**src/rtl/busca_pkg.sv**
```systemverilog
// rtl/busca_pkg.sv - shared types and sizing helpers for the instruction fetch unit
package busca_pkg;

    typedef enum logic {
        BUSCA = 1'b0,
        DRENA = 1'b1
    } estado_t;

    localparam int LARGURA_PADRAO = 32;

    // One extra bit beyond the index so that full and empty are distinguishable.
    function automatic int largura_ptr(input int prof);
        return $clog2(prof) + 1;
    endfunction

endpackage

```
**src/rtl/fila_reserva.sv**
```systemverilog
// rtl/fila_reserva.sv - in-order reserve/fill/pop queue with single-cycle flush
module fila_reserva import busca_pkg::*; #(
    parameter int PROF_FILA = 4,
    parameter int LARGURA   = LARGURA_PADRAO,
    localparam int PW       = largura_ptr(PROF_FILA)
) (
    input  logic               clock,
    input  logic               reseta_n,
    input  logic               flush,
    input  logic               reserva,
    input  logic [LARGURA-1:0] reserva_endereco,
    input  logic               preenche_en,
    input  logic [LARGURA-1:0] preenche_dado,
    input  logic               pop,
    output logic [PW-1:0]      reservadas,
    output logic [PW-1:0]      pendentes,
    output logic               cab_cheia,
    output logic               cab_vazia,
    output logic [LARGURA-1:0] cab_endereco,
    output logic [LARGURA-1:0] cab_dado
);

    localparam int IW = PW - 1;

    logic [PW-1:0]        cabeca_q, cabeca_d;
    logic [PW-1:0]        preenche_q, preenche_d;
    logic [PW-1:0]        emissao_q, emissao_d;
    logic [PROF_FILA-1:0] cheia_q, cheia_d;
    logic [LARGURA-1:0]   endereco_q [PROF_FILA];
    logic [LARGURA-1:0]   dado_q     [PROF_FILA];

    always_comb begin
        cabeca_d   = cabeca_q;
        preenche_d = preenche_q;
        emissao_d  = emissao_q;
        cheia_d    = cheia_q;
        if (flush) begin
            cabeca_d   = '0;
            preenche_d = '0;
            emissao_d  = '0;
            cheia_d    = '0;
        end else begin
            if (reserva) begin
                cheia_d[emissao_q[IW-1:0]] = 1'b0;
                emissao_d                  = emissao_q + PW'(1);
            end
            if (preenche_en) begin
                cheia_d[preenche_q[IW-1:0]] = 1'b1;
                preenche_d                  = preenche_q + PW'(1);
            end
            if (pop) begin
                cheia_d[cabeca_q[IW-1:0]] = 1'b0;
                cabeca_d                  = cabeca_q + PW'(1);
            end
        end
    end

    always_ff @(posedge clock or negedge reseta_n) begin
        if (!reseta_n) begin
            cabeca_q   <= '0;
            preenche_q <= '0;
            emissao_q  <= '0;
            cheia_q    <= '0;
        end else begin
            cabeca_q   <= cabeca_d;
            preenche_q <= preenche_d;
            emissao_q  <= emissao_d;
            cheia_q    <= cheia_d;
        end
    end

    // Payload storage needs no reset: cheia_q gates every read of it.
    always_ff @(posedge clock) begin
        if (reserva && !flush) begin
            endereco_q[emissao_q[IW-1:0]] <= reserva_endereco;
        end
        if (preenche_en && !flush) begin
            dado_q[preenche_q[IW-1:0]] <= preenche_dado;
        end
    end

    assign reservadas   = emissao_q - cabeca_q;
    assign pendentes    = emissao_q - preenche_q;
    assign cab_cheia    = cheia_q[cabeca_q[IW-1:0]];
    assign cab_vazia    = (cabeca_q == emissao_q);
    assign cab_endereco = endereco_q[cabeca_q[IW-1:0]];
    assign cab_dado     = dado_q[cabeca_q[IW-1:0]];

endmodule

```
**src/rtl/busca_instrucao.sv**
```systemverilog
// rtl/busca_instrucao.sv - fetch unit: issues PC reads, buffers words, drains wrong-path data
module busca_instrucao import busca_pkg::*; #(
    parameter int PROF_FILA = 4,
    parameter int LARGURA   = LARGURA_PADRAO
) (
    input  logic               clock,
    input  logic               reseta_n,
    input  logic [LARGURA-1:0] pc_endereco,
    input  logic               jump,
    output logic               pc_espera,
    output logic               mem_req,
    output logic [LARGURA-1:0] mem_endereco,
    input  logic               mem_ack,
    input  logic               mem_valido,
    input  logic [LARGURA-1:0] mem_dado,
    output logic               inst_valida,
    output logic [LARGURA-1:0] inst,
    output logic [LARGURA-1:0] inst_endereco,
    input  logic               inst_pronta,
    output logic               erro_protocolo
);

    localparam int PW = largura_ptr(PROF_FILA);

    estado_t       estado_q, estado_d;
    logic [PW-1:0] descarte_q, descarte_d;
    logic          erro_q, erro_d;
    logic          ativo_q;

    logic [PW-1:0] reservadas, pendentes;
    logic          cab_cheia, cab_vazia;
    logic          tem_pendente, aceita, preenche_en, pop;

    fila_reserva #(
        .PROF_FILA (PROF_FILA),
        .LARGURA   (LARGURA)
    ) u_fila (
        .clock            (clock),
        .reseta_n         (reseta_n),
        .flush            (jump),
        .reserva          (aceita),
        .reserva_endereco (pc_endereco),
        .preenche_en      (preenche_en),
        .preenche_dado    (mem_dado),
        .pop              (pop),
        .reservadas       (reservadas),
        .pendentes        (pendentes),
        .cab_cheia        (cab_cheia),
        .cab_vazia        (cab_vazia),
        .cab_endereco     (inst_endereco),
        .cab_dado         (inst)
    );

    // ativo_q keeps mem_req low while reset is held and for the release cycle.
    assign mem_req      = ativo_q && (estado_q == BUSCA) && !jump && (reservadas < PW'(PROF_FILA));
    assign aceita       = mem_req && mem_ack;
    assign pc_espera    = !aceita;
    assign mem_endereco = pc_endereco;

    assign tem_pendente = (pendentes != '0);
    assign preenche_en  = (estado_q == BUSCA) && mem_valido && tem_pendente && !jump;
    assign inst_valida  = cab_cheia && !cab_vazia && !jump;
    assign pop          = inst_valida && inst_pronta;

    always_comb begin
        estado_d   = estado_q;
        descarte_d = descarte_q;
        erro_d     = erro_q;
        case (estado_q)
            BUSCA: begin
                if (mem_valido && !tem_pendente) begin
                    erro_d = 1'b1;
                end
                // A response landing in the jump cycle is itself wrong-path and already consumed.
                if (jump) begin
                    descarte_d = pendentes - {{(PW-1){1'b0}}, (mem_valido && tem_pendente)};
                    if (descarte_d != '0) begin
                        estado_d = DRENA;
                    end
                end
            end
            DRENA: begin
                if (mem_valido) begin
                    if (descarte_q == '0) begin
                        erro_d = 1'b1;
                    end else begin
                        descarte_d = descarte_q - PW'(1);
                        if (descarte_q == PW'(1)) begin
                            estado_d = BUSCA;
                        end
                    end
                end
            end
            default: estado_d = BUSCA;
        endcase
    end

    always_ff @(posedge clock or negedge reseta_n) begin
        if (!reseta_n) begin
            estado_q   <= BUSCA;
            descarte_q <= '0;
            erro_q     <= 1'b0;
            ativo_q    <= 1'b0;
        end else begin
            estado_q   <= estado_d;
            descarte_q <= descarte_d;
            erro_q     <= erro_d;
            ativo_q    <= 1'b1;
        end
    end

    assign erro_protocolo = erro_q;

endmodule
```
**config.mk**
```make
export PLATFORM = ihp-sg13g2
export DESIGN_NAME = busca_instrucao
export DESIGN_NICKNAME = d
export VERILOG_FILES = /design/src/rtl/busca_pkg.sv /design/src/rtl/fila_reserva.sv /design/src/rtl/busca_instrucao.sv
export SDC_FILE = /design/constraint.sdc
export NUM_CORES = 1
export LEC_CHECK = 0
export BUFFER_PORTS_ARGS = -buffer_cell sg13g2_buf_2
export CORE_MARGIN = 22
export CORE_UTILIZATION = 58
export DETAILED_ROUTE_END_ITERATION = 8
export PLACE_DENSITY = 0.88
export RECOVER_POWER = 100
export SYNTH_ARGS = -nofsm -noshare
export SYNTH_HDL_FRONTEND = slang
export SYNTH_SLANG_ARGS = --single-unit
```
**constraint.sdc**
```tcl
create_clock -name clock -period 1.55 [get_ports clock]
set_input_delay 0.0775 -clock clock [delete_from_list [all_inputs] [get_ports clock]]
set_output_delay 0.0775 -clock clock [all_outputs]
set_load 0.02 [all_outputs]
```
After elaboration in Yosys (flattened, before gate mapping)
Memories as Yosys holds them, arrays and structs flattened.
Cells that the tools add are included.

word-level totals
  register bits = 19
  word-level logic and storage cells = 104
  RAM bits = 256
  memories = 2

cells by class
  mux-type cells = 38
  order comparisons = 7
  bitwise operators = 6
  equal/unequal tests = 7
  add/sub/neg operators = 7
  reduce and logical (&&, ||, !) cells = 29

memories
  name               words  bits a word  rd ports  clocked after memory_dff  wr ports  line                source
  u_fila.dado_q      4      32           1         0                         1         fila_reserva.sv:30  logic [LARGURA-1:0] dado_q [PROF_FILA];
  u_fila.endereco_q  4      32           1         0                         1         fila_reserva.sv:29  logic [LARGURA-1:0] endereco_q [PROF_FILA];

operators by type and width
  cell                                                                count
  2-to-1 mux 3 bit                                                    9
  2-to-1 mux 4 bit                                                    6
  logical AND 1 bit                                                   17
  2-to-1 mux 1 bit                                                    16
  adder 3 x 1 -> 3 bit (second input constant)                        3
  < comparator 2 x 3 -> 1 bit (second input constant)                 3
  AND 4 bit                                                           2
  NOT 4 bit                                                           2
  demux 1 bit (select 2 bit)                                          3
  greater-or-equal comparator 2 x 1 -> 1 bit (second input constant)  3
  inequality test 2 bit (second input constant)                       3
  one-hot mux 3 bit (2 select lines)                                  1
  AND reduction 3 bit                                                 2
  nonzero test 2 bit                                                  3
  nonzero test 3 bit                                                  2
  subtractor 3 bit                                                    2
  zero test 1 bit                                                     4
  inequality test 2 x 1 -> 1 bit (second input constant)              2
  OR 4 bit                                                            1
  one-hot mux 1 bit (2 select lines)                                  2
  == test 3 x 1 -> 1 bit (second input constant)                      1
  == test 3 bit                                                       1
  zero test 3 bit                                                     1
  < comparator 3 bit (second input constant)                          1
  4 further kinds                                                     4

Longest topological paths before layout
Gate-level depths: netlist (run 1).

  depth in word-level cells = 14
  depth in mapped cells = 9
  gate-level depth less buffers = 5

Modules after synthesis
A second synthesis (run 1) with hierarchy kept.

second synthesis, totals
  cells, all modules = 805
  area total of the unflattened synthesis = 22,993.7 um^2

by module, submodules not included
  module           area an instance (um^2)  times used  cells each
  fila_reserva     22,041.1                 1           722
  busca_instrucao  952.5                    1           83

Worst setup path before layout (run 1)
OpenSTA, ideal clock, no wires.

  path kind = reg2reg
  start = register u_fila.emissao_q[2]
  end = memory u_fila.dado_q[1][11] (netlist bit)
  library setup time = 0.122 ns
  setup slack = 0.186 ns
  arrival = 1.243 ns
  period minus slack after synthesis = 1.364 ns
  stages on the path, launching flop included = 8
  path through = dfrbpq_1 buf_8 xor2_1 nor3_2 or4_1 nor2_2 buf_8 mux2_1

on the way
  word-level cells in the longest chain between the ends = 7

RTL lines
  element                                 line                   source
  start: declaration                      fila_reserva.sv:27     logic [PW-1:0] emissao_q, emissao_d;
  start signal: assignment                fila_reserva.sv:67     emissao_q <= emissao_d;
  subtractor 3 bit                        fila_reserva.sv:83     assign pendentes = emissao_q - preenche_q;
  nonzero test 3 bit                      busca_instrucao.sv:60  assign tem_pendente = (pendentes != '0);
  logical AND 1 bit (2 in a row)          busca_instrucao.sv:61  assign preenche_en = (estado_q == BUSCA) && mem_valido && tem_pendente && !jump;
  logical AND 1 bit                       fila_reserva.sv:77     if (preenche_en && !flush) begin
  2-to-1 mux 1 bit                        fila_reserva.sv:77
  2-to-1 mux 1 bit (implied by the code)  fila_reserva.sv:78     dado_q[preenche_q[IW-1:0]] <= preenche_dado;
  end: declaration                        fila_reserva.sv:30

No other way between the ends.

Worst setup path after layout (run 1)
  start = register u_fila.emissao_q[2]
  end = memory u_fila.endereco_q[0][30] (netlist bit)

on the way
  word-level cells in the longest chain between the ends = 7

RTL lines
  element                                 line                   source
  subtractor 3 bit                        fila_reserva.sv:82     assign reservadas = emissao_q - cabeca_q;
  < comparator 3 bit                      busca_instrucao.sv:55  assign mem_req = ativo_q && (estado_q == BUSCA) && !jump && (reservadas < PW'(PROF_FILA));
  logical AND 1 bit                       busca_instrucao.sv:55
  logical AND 1 bit                       busca_instrucao.sv:56  assign aceita = mem_req && mem_ack;
  logical AND 1 bit                       fila_reserva.sv:74     if (reserva && !flush) begin
  2-to-1 mux 1 bit                        fila_reserva.sv:74
  2-to-1 mux 1 bit (implied by the code)  fila_reserva.sv:75     endereco_q[emissao_q[IW-1:0]] <= reserva_endereco;
  end: declaration                        fila_reserva.sv:29

No other way between the ends.

==> results of run 1 <==
## path summary, 6_finish.rpt
| path | start | to | slack (ns) | depth (start not counted) |
|---|---|---|---|---|
| max reg2reg | u_fila.emissao_q[2]$_DFFE_PN0P_ | u_fila.endereco_q[0][30]$_DFFE_PP_ | 0.02 | 7 |
| max in group asynchronous | reseta_n | u_fila.cheia_q[3]$_DFF_PN0_ | 1.10 | 2 |
| min in group asynchronous | reseta_n | u_fila.cabeca_q[2]$_DFFE_PN0P_ | 0.13 | 1 |
| max | u_fila.emissao_q[2]$_DFFE_PN0P_ | u_fila.endereco_q[0][30]$_DFFE_PP_ | 0.02 | 7 |
| min | pc_endereco[29] | u_fila.endereco_q[2][29]$_DFFE_PP_ | 0.02 | 2 |
| min reg2reg | erro_protocolo$_DFFE_PN0P_ | erro_protocolo$_DFFE_PN0P_ | 0.28 | 1 |
## kinds of logic (layout without fill, tap and decap cells)
kind of cell | Yosys count | after routing
AO/OA/AOI/OAI | 30 | 30
XOR/XNOR | 14 | 14
AND/OR/NAND/NOR | 72 | 72
buffers and inverters | 103 | 391
other | 1 | 257
multiplexers | 327 | 327
flip-flops | 275 | 275
## sequential cells by signal, indices dropped and copies added, names as in the netlist
signal	flops
u_fila.cabeca_q	3
u_fila.preenche_q	3
erro_protocolo	1
u_fila.dado_q	128
u_fila.endereco_q	128
ativo_q	1
estado_q	1
u_fila.cheia_q	4
descarte_q	3
u_fila.emissao_q	3
## power breakdown
part | switching, W | internal, W
Clock | 0.00209 | 0.00425
Combinational | 0.00152 | 0.00194
Sequential | 0.000568 | 0.0116
## synth_stat cells, types with 9 or more instances
cell type    n
a21oi_1      9
buf_1       54
buf_2       17
buf_4        9
dfrbpq_1   275
inv_1       11
mux2_1     259
mux4_1      64
nand2b_1    13
nor2_1      13
o21ai_1     10
xnor2_1      9
## repair_timing
action,CTS,global route
endpoints found under the setup margin,53,92
hold endpoints to repair,220,1
gates cloned,0,0
resized for setup,17,13
hold buffers,63,1
setup buffers,0,0
## per-layer routing
| metal | part of all wire, % | GRT usage (%) | up-vias |
|---|---|---|---|
| Metal2 | 57 | 25.6 | 3677 |
| Metal3 | 41 | 14.1 | 126 |
| Metal5 | 0 | 0 | - |
| Metal4 | 1.9 | 0.291 | 0 |
| Metal1 | - | - | 4113 |
## per-stage QoR
step	hold slack (ns)	setup WS, ns	setup TNS (ns)
3_3_place_gp	0.269	0.138	0
5_1_grt	0.00514	-0.0565	-1.29
6_report	0.0242	0.0224	0
2_1_floorplan	0.175	0.186	0
4_1_cts	0.00270	0.00499	0
3_5_place_dp	0.275	0.0866	0
## cell type report
class                      instances  area share, %
sequential                       275           46.1
inverter                          11          0.205
multi-input combinational        443           28.8
tie                              257           6.38
timing repair buffer             330           11.4
clock buffer                      50           7.09
## placed cells by master (no fill, tap or decap), drive strengths merged
cell / netlist / layout
nor4: 2 / 2
or3: 2 / 2
mux4: 64 / 64
a21oi: 9 / 9
xor2: 5 / 5
tiehi: 1 / 257
dlygate4sd3: 0 / 64
and3: 6 / 6
buf: 92 / 316
nor3: 7 / 7
nor2: 15 / 15
nand2b: 13 / 13
and2: 6 / 6
dfrbpq: 275 / 275
xnor2: 9 / 9
or2: 3 / 3
nand4: 5 / 5
mux2: 263 / 263
o21ai: 10 / 10
nand3: 3 / 3
a22oi: 4 / 4
a221oi: 4 / 4
a21o: 3 / 3
or4: 1 / 1
nand2: 6 / 6
nor2b: 3 / 3
inv: 11 / 11
## worst register-to-register path: stages (launching register included)
cell      delay, ns
dfrbpq_1       0.24
xnor2_1        0.20
nand4_1        0.16
mux2_1         0.16
or2_1          0.14
buf_1          0.16
buf_2          0.18
mux2_1         0.17
==> metrics, run 1 <==
Via Count between 7000 and 8000; post-synthesis xor/xnor area fraction less than 1%; cell area after synthesis ~0.023 mm2; post-DP HPWL 30800 um; top_reg_cell synth dfrbpq_1; largest family of logic cells by synthesized area multiplexers; worst hold path class primary input to register; crit end category register; gr ovfl total 0; synthesis warning total 1; share of layout cells above drive strength 1 approximately 16%; CP bufs+invs 2; critical path's slowest cell dfrbpq_1; CTS buffer count 44; Lkg Pwr roughly 880 nW; simple-gate area share of the yosys netlist under 10%; CTS sink cnt around 280; # IOs 170; Metal3 routed WL 17600 um; Yosys reg bits between 200 and 300; Clock Path Buffers 3; slowest stage delay, CP 0.24 ns; Req. time, crit path 1.73 ns; minimum clock period roughly 1.5 ns; Worst-Skew Late Latency 0.31 ns; global-route wire length before repair roughly 66000 um; Metal4 wire len about 800 um; startpoint type of the worst setup path register; starting DRC count in detailed routing approximately 340; FMAX around 650 MHz; WL final roughly 43000 um; register area about 0.013 mm2; critical path's top delay family multiplexers; finished layout cell area about 0.029 mm2; Chip Width 243 um; initial antenna violation count 0; vias per inst roughly 5.8; Final Hold Viols 0; input/output buffers 169; syn_area_per_cell ~28 um2; setup violators final 0; row cnt 52; Most Frequent Cell on Critical Path mux2_1; ant diodes 0; Core Region between 0.03 and 0.04 mm2; Total GRT Usage between 9 and 10%; RSZ-0062 raised after global routing true; Clock Skews approximately 0.0086 ns; PD cells ~750 mW/mm2; Final Non-Filler Cells ~1400; top post-synthesis cells by area dfrbpq_1 58%, mux2_1 20%, mux4_1 11%; post-route core utilization 74.6%; area leader, netlist dfrbpq_1; mux share of post-synthesis cell area 31.3%; max-cap viol count 0; Die ar. roughly 0.059 mm2; Metal2 WL around 25000 um; CTS clk-pin slew, worst paths 0.03 ns; largest net degree at the start of global routing 9; area occupied by multi-input gates 0.00842 mm2; Area growth syn-to-layout 26.7%; Synth top area share between 50% and 60%; critical path class register to register; max-fanout violation count 0; Final nets 1432; sequential share of the synthesized area 58.4%; total power ~0.022 W; Worst Max-Slew Pin Slew ~0.29 ns; vias in the first global route 8807; CTS tree done; Rel. slew slack 88.5%; first-pass detailed-route iteration total 4; Die Height 243 um; crit path max fanout 7; Cell Chain, Critical Path xnor2_1 > nand4_1 > mux2_1 > or2_1 > buf_1 > buf_2 > mux2_1; clock root cell buf_8; # DRC 0; WL/cell between 30 and 40 um; total number of H-tree levels 3; Final Max Slew Viols 0; Placed Area 0.0262 mm2; worst-case vdd ir drop 10200 uV; ANT nets after route 0; CP Data Arrival Time about 1.7 ns; Final period util approximately 100%; status finished, final reports clean; Well-Tap Cells 0; Initial Utilization 58.9%; Fillers about 1400; routability cong. roughly 0.57; Netlist cell types 36; Compound-Gate Fraction of Synth Area under 10%; synthesized netlist cell count just over 800; placed cells 1252
No activity file was read; power rests on OpenSTA's default activity.
==> run 2, diff against run 1 <==
Settings changed: CORE_MARGIN 22 to 20.
==> metrics, run 2 (synthesis results as in run 1) <==
initial antenna violation count 0 (unchanged); startpoint type of the worst setup path register; post-DP HPWL 29800 um (-3.2%); crit end category register; sw frac 18.8% (-0.17 points); area occupied by multi-input gates 0.00844 mm2 (+0.17%); Clock Path Buffers 3 (unchanged); Worst Max-Slew Pin Slew 0.239 ns (-0.0494 ns); Core Region 0.0392 mm2 (unchanged); starting DRC count in detailed routing 389 (+13%); ant diodes 0 (unchanged); Worst-Skew Late Latency 0.31 ns (about the same); FMAX 686 MHz (+4.7%); CTS tree done; # IOs 170 (unchanged); first-pass detailed-route iteration total 4 (unchanged); internal power 0.0177 W (-0.36%); Req. time, crit path 1.73 ns (about the same); CTS buffer count 44 (unchanged); ANT nets after route 0 (unchanged); Die ar. 0.0573 mm2 (-3.3%); Final Hold Viols 0 (unchanged); combinational share of power 15.4% (-0.3 points); Fillers 1448 (+2.0%); CP Data Arrival Time 1.64 ns (-0.07 ns); worst hold path class primary input to register; WL/cell 30.8 um (-2.0%); vias in the first global route 8606 (-2.3%); max-fanout violation count 0 (unchanged); Chip Width 239 um (-1.6%); Die Height 239 um (-1.6%); total number of H-tree levels 3 (unchanged); register area 0.0135 mm2 (about the same); CTS clk-pin slew, worst paths 0.03 ns (about the same); worst-case vdd ir drop 15800 uV (+55%); Initial Utilization 58.9% (unchanged); status finished, final reports clean; Via Count 7921 (+0.063%); Metal4 wire len 1030 um (+28%); setup violators final 0 (unchanged); RSZ-0062 raised after global routing false; Metal2 WL 24300 um (-1.1%); Rel. slew slack 90.5% (+2.0 points); part of the power in registers 55.7% (+0.3 points); WL final 42400 um (-1.5%); max-cap viol count 0 (unchanged); gr ovfl total 0 (unchanged); minimum clock period 1.46 ns (-0.0691 ns); vias per inst 5.76 (-0.52%); routability cong. 0.553 (-3.0%); Final Non-Filler Cells 1374 (+0.59%); Clock Skews 0.00858 ns (+0.0000191 ns); switching power 0.00411 W (-1.5%); Final Max Slew Viols 0 (unchanged); clock share of power 28.9% (about the same); # DRC 0 (unchanged); Lkg Pwr 860 nW (-1.8%); Well-Tap Cells 0 (unchanged); post-route core utilization 75.1% (+0.49 points); commonest cells after routing, fill and taps aside 272 x dfrbpq_1, 259 x mux2_1, 257 x tiehi; Total GRT Usage 9.67% (about the same); Area growth syn-to-layout 27.6%; clock root cell buf_8; placed cells 1251 (-0.080%); global-route wire length before repair 64800 um (-1.7%); PD cells 743 mW/mm2 (-1.2%); critical path class register to register; row cnt 52 (unchanged); input/output buffers 169 (unchanged); Final period util 94.1% (-4.5 points); share of layout cells above drive strength 1 14.8% (-1.4 points); most common cell after layout, fill and taps aside dfrbpq_1; Final nets 1440 (+0.56%); crit path max fanout 8 (+1); largest net degree at the start of global routing 9 (unchanged); CTS sink cnt 275 (unchanged); setup_tns 0 ns (unchanged); Metal3 routed WL 17000 um (-3.4%)
[run 2: cell count changes in the layout (fill, tap and decap cells not counted), moves of 2 or more]
| cell | before | now |
|---|---|---|
| buf_8 | 10 | 16 |
| buf_4 | 8 | 14 |
| buf_2 | 153 | 117 |
| buf_1 | 104 | 132 |
| nor3_2 | 0 | 2 |
| dfrbpq_2 | 0 | 3 |
| dfrbpq_1 | 275 | 272 |
| nor3_1 | 7 | 5 |
| dlygate4sd3_1 | 64 | 68 |
[run 2: final cells by class]
type | count | area share [%]
clock buffer | 50 | 7.05
inverter | 11 | 0.204
tie | 257 | 6.34
multi-input combinational | 443 | 28.7
timing repair buffer | 338 | 11.9
sequential | 275 | 45.8
[run 2: worst max-delay path, stage by stage, from the launching register on]
cell and delay, ns:
dfrbpq_1 0.19, nor2_2 0.16, nand4_1 0.19, mux2_1 0.22
or2_1 0.16, buf_4 0.10, buf_2 0.15, mux2_1 0.17
[run 2: final timing paths]
| path | startpoint | to | slack, ns | cells past startpoint |
|---|---|---|---|---|
| max | estado_q$_DFF_PN0_ | u_fila.endereco_q[2][24]$_DFFE_PP_ | 0.09 | 7 |
| min | jump | estado_q$_DFF_PN0_ | 0.09 | 3 |
| max reg2reg | estado_q$_DFF_PN0_ | u_fila.endereco_q[2][24]$_DFFE_PP_ | 0.09 | 7 |
| min reg2reg | erro_protocolo$_DFFE_PN0P_ | erro_protocolo$_DFFE_PN0P_ | 0.31 | 1 |
| max in group asynchronous | reseta_n | u_fila.cheia_q[1]$_DFF_PN0_ | 0.78 | 3 |
| min in group asynchronous | reseta_n | descarte_q[0]$_DFFE_PN0P_ | 0.49 | 2 |
[run 2: power groups by stage]
stage | clock [W] | sequential (W) | combinational, W
2_1_floorplan | 0 | 0.0120 | 0.00238
3_3_place_gp | 0 | 0.0122 | 0.00329
4_1_cts | 0.00637 | 0.0121 | 0.00351
6_report | 0.00632 | 0.0122 | 0.00337
5_1_grt | 0.00661 | 0.0123 | 0.00364
3_5_place_dp | 0 | 0.0122 | 0.00336
[run 2: per-layer routing]
metal | track usage (%) | vias to the layer above | part of all wire (%)
Metal2 | 26.2 | 3656 | 57
Metal3 | 13.6 | 145 | 40
Metal5 | 0 | - | 0.024
Metal4 | 0.272 | 2 | 2.4
Metal1 | - | 4118 | -
[run 2: timing repair]
| item | CTS | global route |
|---|---|---|
| hold endpoints to repair | 246 | 0 |
| setup endpoints to repair | 52 | 110 |
| pin swaps | 0 | 5 |
| setup buffers | 0 | 5 |
| hold buffers | 68 | 0 |
| resized for setup | 23 | 12 |
[run 2: per-stage QoR]
step	cell area (um2)	setup WS [ns]	power [W]	hold slack, ns
after floorplan	24900	0.186	0.0144	0.175
after global placement	26200	0.0845	0.0154	0.257
after detailed placement	26200	0.0382	0.0156	0.255
after CTS	29500	0.00792	0.0220	0.0634
after global routing	29400	0.00512	0.0225	0.0819
final	29400	0.0915	0.0219	0.0891
==> run 3, diff against run 2 <==
Settings changed: CORE_ASPECT_RATIO set to 1.5.
==> metrics, run 3 (synthesis results as in run 1) <==
status finished, final reports clean; Initial Utilization 59.7% (+0.79 points); FMAX 687 MHz (+0.23%); Worst-Skew Late Latency 0.30 ns (about the same); most common cell after layout, fill and taps aside dfrbpq_1; Clock Skews 0.0125 ns (+0.00388 ns); RSZ-0062 raised after global routing false; Fillers 1351 (-6.7%); Via Count 8030 (+1.4%); Total GRT Usage 9.89% (+0.22 points); startpoint type of the worst setup path register; global-route wire length before repair 66000 um (+1.7%); clock root cell buf_8; ant diodes 0 (unchanged); share of layout cells above drive strength 1 16.0% (+1.1 points); internal reg-to-reg setup slack 0.09 ns (about the same); Clock Path Buffers 3 (unchanged); Rel. slew slack 89.4% (-1.0 points); Lkg Pwr 844 nW (-1.9%); CTS buffer count 44 (unchanged); worst hold stages 2 (-1); crit end category output pin; crit path max fanout 8 (unchanged); area occupied by multi-input gates 0.00843 mm2 (-0.11%); max-fanout violation count 0 (unchanged); PD cells 749 mW/mm2 (+0.79%); Metal2 WL 25300 um (+4.0%); initial antenna violation count 0 (unchanged); post-DP HPWL 30400 um (+2.1%); uppermost layer routed Metal4; Core Region 0.0386 mm2 (-1.3%); routability cong. 0.547 (-1.2%); Hold EP u_fila.endereco_q[0][9]$_DFFE_PP_; starting DRC count in detailed routing 406 (+4.4%); commonest cells after routing, fill and taps aside 275 x dfrbpq_1, 259 x mux2_1, 257 x tiehi; worst hold path class primary input to register; input/output buffers 169 (unchanged); row cnt 63 (+21%); Chip Width 203 um (-15%); Worst Max-Slew Pin Slew 0.265 ns (+0.0253 ns); critical path class register to output pin; Die ar. 0.0576 mm2 (+0.57%); Req. time, crit path 1.47 ns (-0.26 ns); # IOs 170 (unchanged); Final period util 93.9% (-0.22 points); Final Max Slew Viols 0 (unchanged); largest net degree at the start of global routing 9 (unchanged); WL final 43200 um (+2.0%); Metal4 wire len 951 um (-7.2%); R2R Path End u_fila.endereco_q[1][21]$_DFFE_PP_; setup_tns 0 ns (unchanged); CTS clk-pin slew, worst paths 0.03 ns (about the same); register area 0.0135 mm2 (about the same); vias per inst 5.86 (+1.6%); # DRC 0 (unchanged); minimum clock period 1.46 ns (-0.00340 ns); CTS sink cnt 275 (unchanged); Final nets 1437 (-0.21%); finished layout cell area 0.0293 mm2 (-0.22%); CTS tree done; gr ovfl total 0 (unchanged); worst-case vdd ir drop 6140 uV (-61%); min-delay src pc_endereco[9]; slowest stage delay, CP 0.27 ns (+0.05 ns); Die Height 284 um (+19%); total power 0.0220 W (+0.56%); R2R Path Start estado_q$_DFF_PN0_; setup violators final 0 (unchanged); Metal3 routed WL 17000 um (-0.39%); Final Hold Viols 0 (unchanged); Placed Area 0.0262 mm2 (about the same); CP Data Arrival Time 1.38 ns (-0.26 ns); ANT nets after route 0 (unchanged); critical path's slowest cell mux4_1; total number of H-tree levels 3 (unchanged); Area growth syn-to-layout 27.3%; WL/cell 31.5 um (+2.2%); first-pass detailed-route iteration total 4 (unchanged); Well-Tap Cells 0 (unchanged); Cell Chain, Critical Path buf_4 > buf_4 > buf_2 > mux4_1 > buf_2; vias in the first global route 8762 (+1.8%); FF-to-FF path depth 7 (unchanged); max-cap viol count 0 (unchanged)
==> run 3: cell types whose count changed in the layout (fill, tap and decap cells not counted), sizes merged <==
cell         delta
dlygate4sd3     -3
==> run 3: how the worst max path moves through the flow <==
stage / start / to / cells past startpoint
6_report: u_fila.cabeca_q[1]$_DFFE_PN0P_ / inst_endereco[21] / 5
5_1_grt: u_fila.cabeca_q[0]$_DFFE_PN0P_ / inst_endereco[5] / 4
4_1_cts: u_fila.preenche_q[1]$_DFFE_PN0P_ / u_fila.dado_q[0][16]$_DFFE_PP_ / 6
3_5_place_dp: u_fila.preenche_q[1]$_DFFE_PN0P_ / u_fila.dado_q[0][29]$_DFFE_PP_ / 6
3_3_place_gp: u_fila.preenche_q[1]$_DFFE_PN0P_ / u_fila.dado_q[1][1]$_DFFE_PP_ / 6
2_1_floorplan: u_fila.emissao_q[2]$_DFFE_PN0P_ / u_fila.dado_q[1][11]$_DFFE_PP_ / 7
==> run 3: routing by layer <==
| metal | up-vias | global-route usage [%] |
|---|---|---|
| Metal5 | - | 0 |
| Metal2 | 3753 | 27.5 |
| Metal1 | 4104 | - |
| Metal4 | 0 | 0.115 |
| Metal3 | 173 | 13.5 |
==> run 3: report_power, final <==
group	internal, W	total, W	switching (W)
clock network	0.00425	0.00634	0.00209
registers	0.0116	0.0122	0.000555
logic	0.00193	0.00347	0.00154
==> run 3: worst max-delay path: cells and delay by family (launching register included) <==
kind | cells | cell delay, ns
multiplexers | 1 | 0.27
buffers and inverters | 4 | 0.59
flip-flops | 1 | 0.23
==> run 3: stage by stage <==
stage / setup WS [ns] / instances / hold WS, ns / util [%]
2_1_floorplan: 0.186 / 1078 / 0.175 / -
3_3_place_gp: 0.0420 / 1251 / 0.270 / 67.9
3_5_place_dp: 0.0196 / 1251 / 0.273 / 67.9
4_1_cts: 0.00536 / 1366 / 0.000233 / 76.1
5_1_grt: 0.00760 / 1371 / 0.000983 / 75.9
6_report: 0.0949 / 1371 / 0.0291 / 75.9
==> run 3: final cells by class <==
cell class / instances / share of cell area, %
sequential: 275 / 45.9
multi-input combinational: 443 / 28.7
timing repair buffer: 335 / 11.7
clock buffer: 50 / 7.06
tie: 257 / 6.36
inverter: 11 / 0.204
==> run 3: timing repair <==
item                                    4_1_cts  5_1_grt
setup buffers                                 0        5
endpoints found under the setup margin       52      180
hold endpoints to repair                    239        0
pin swaps                                     0        3
hold buffers                                 65        0
gates resized for setup                      21       20
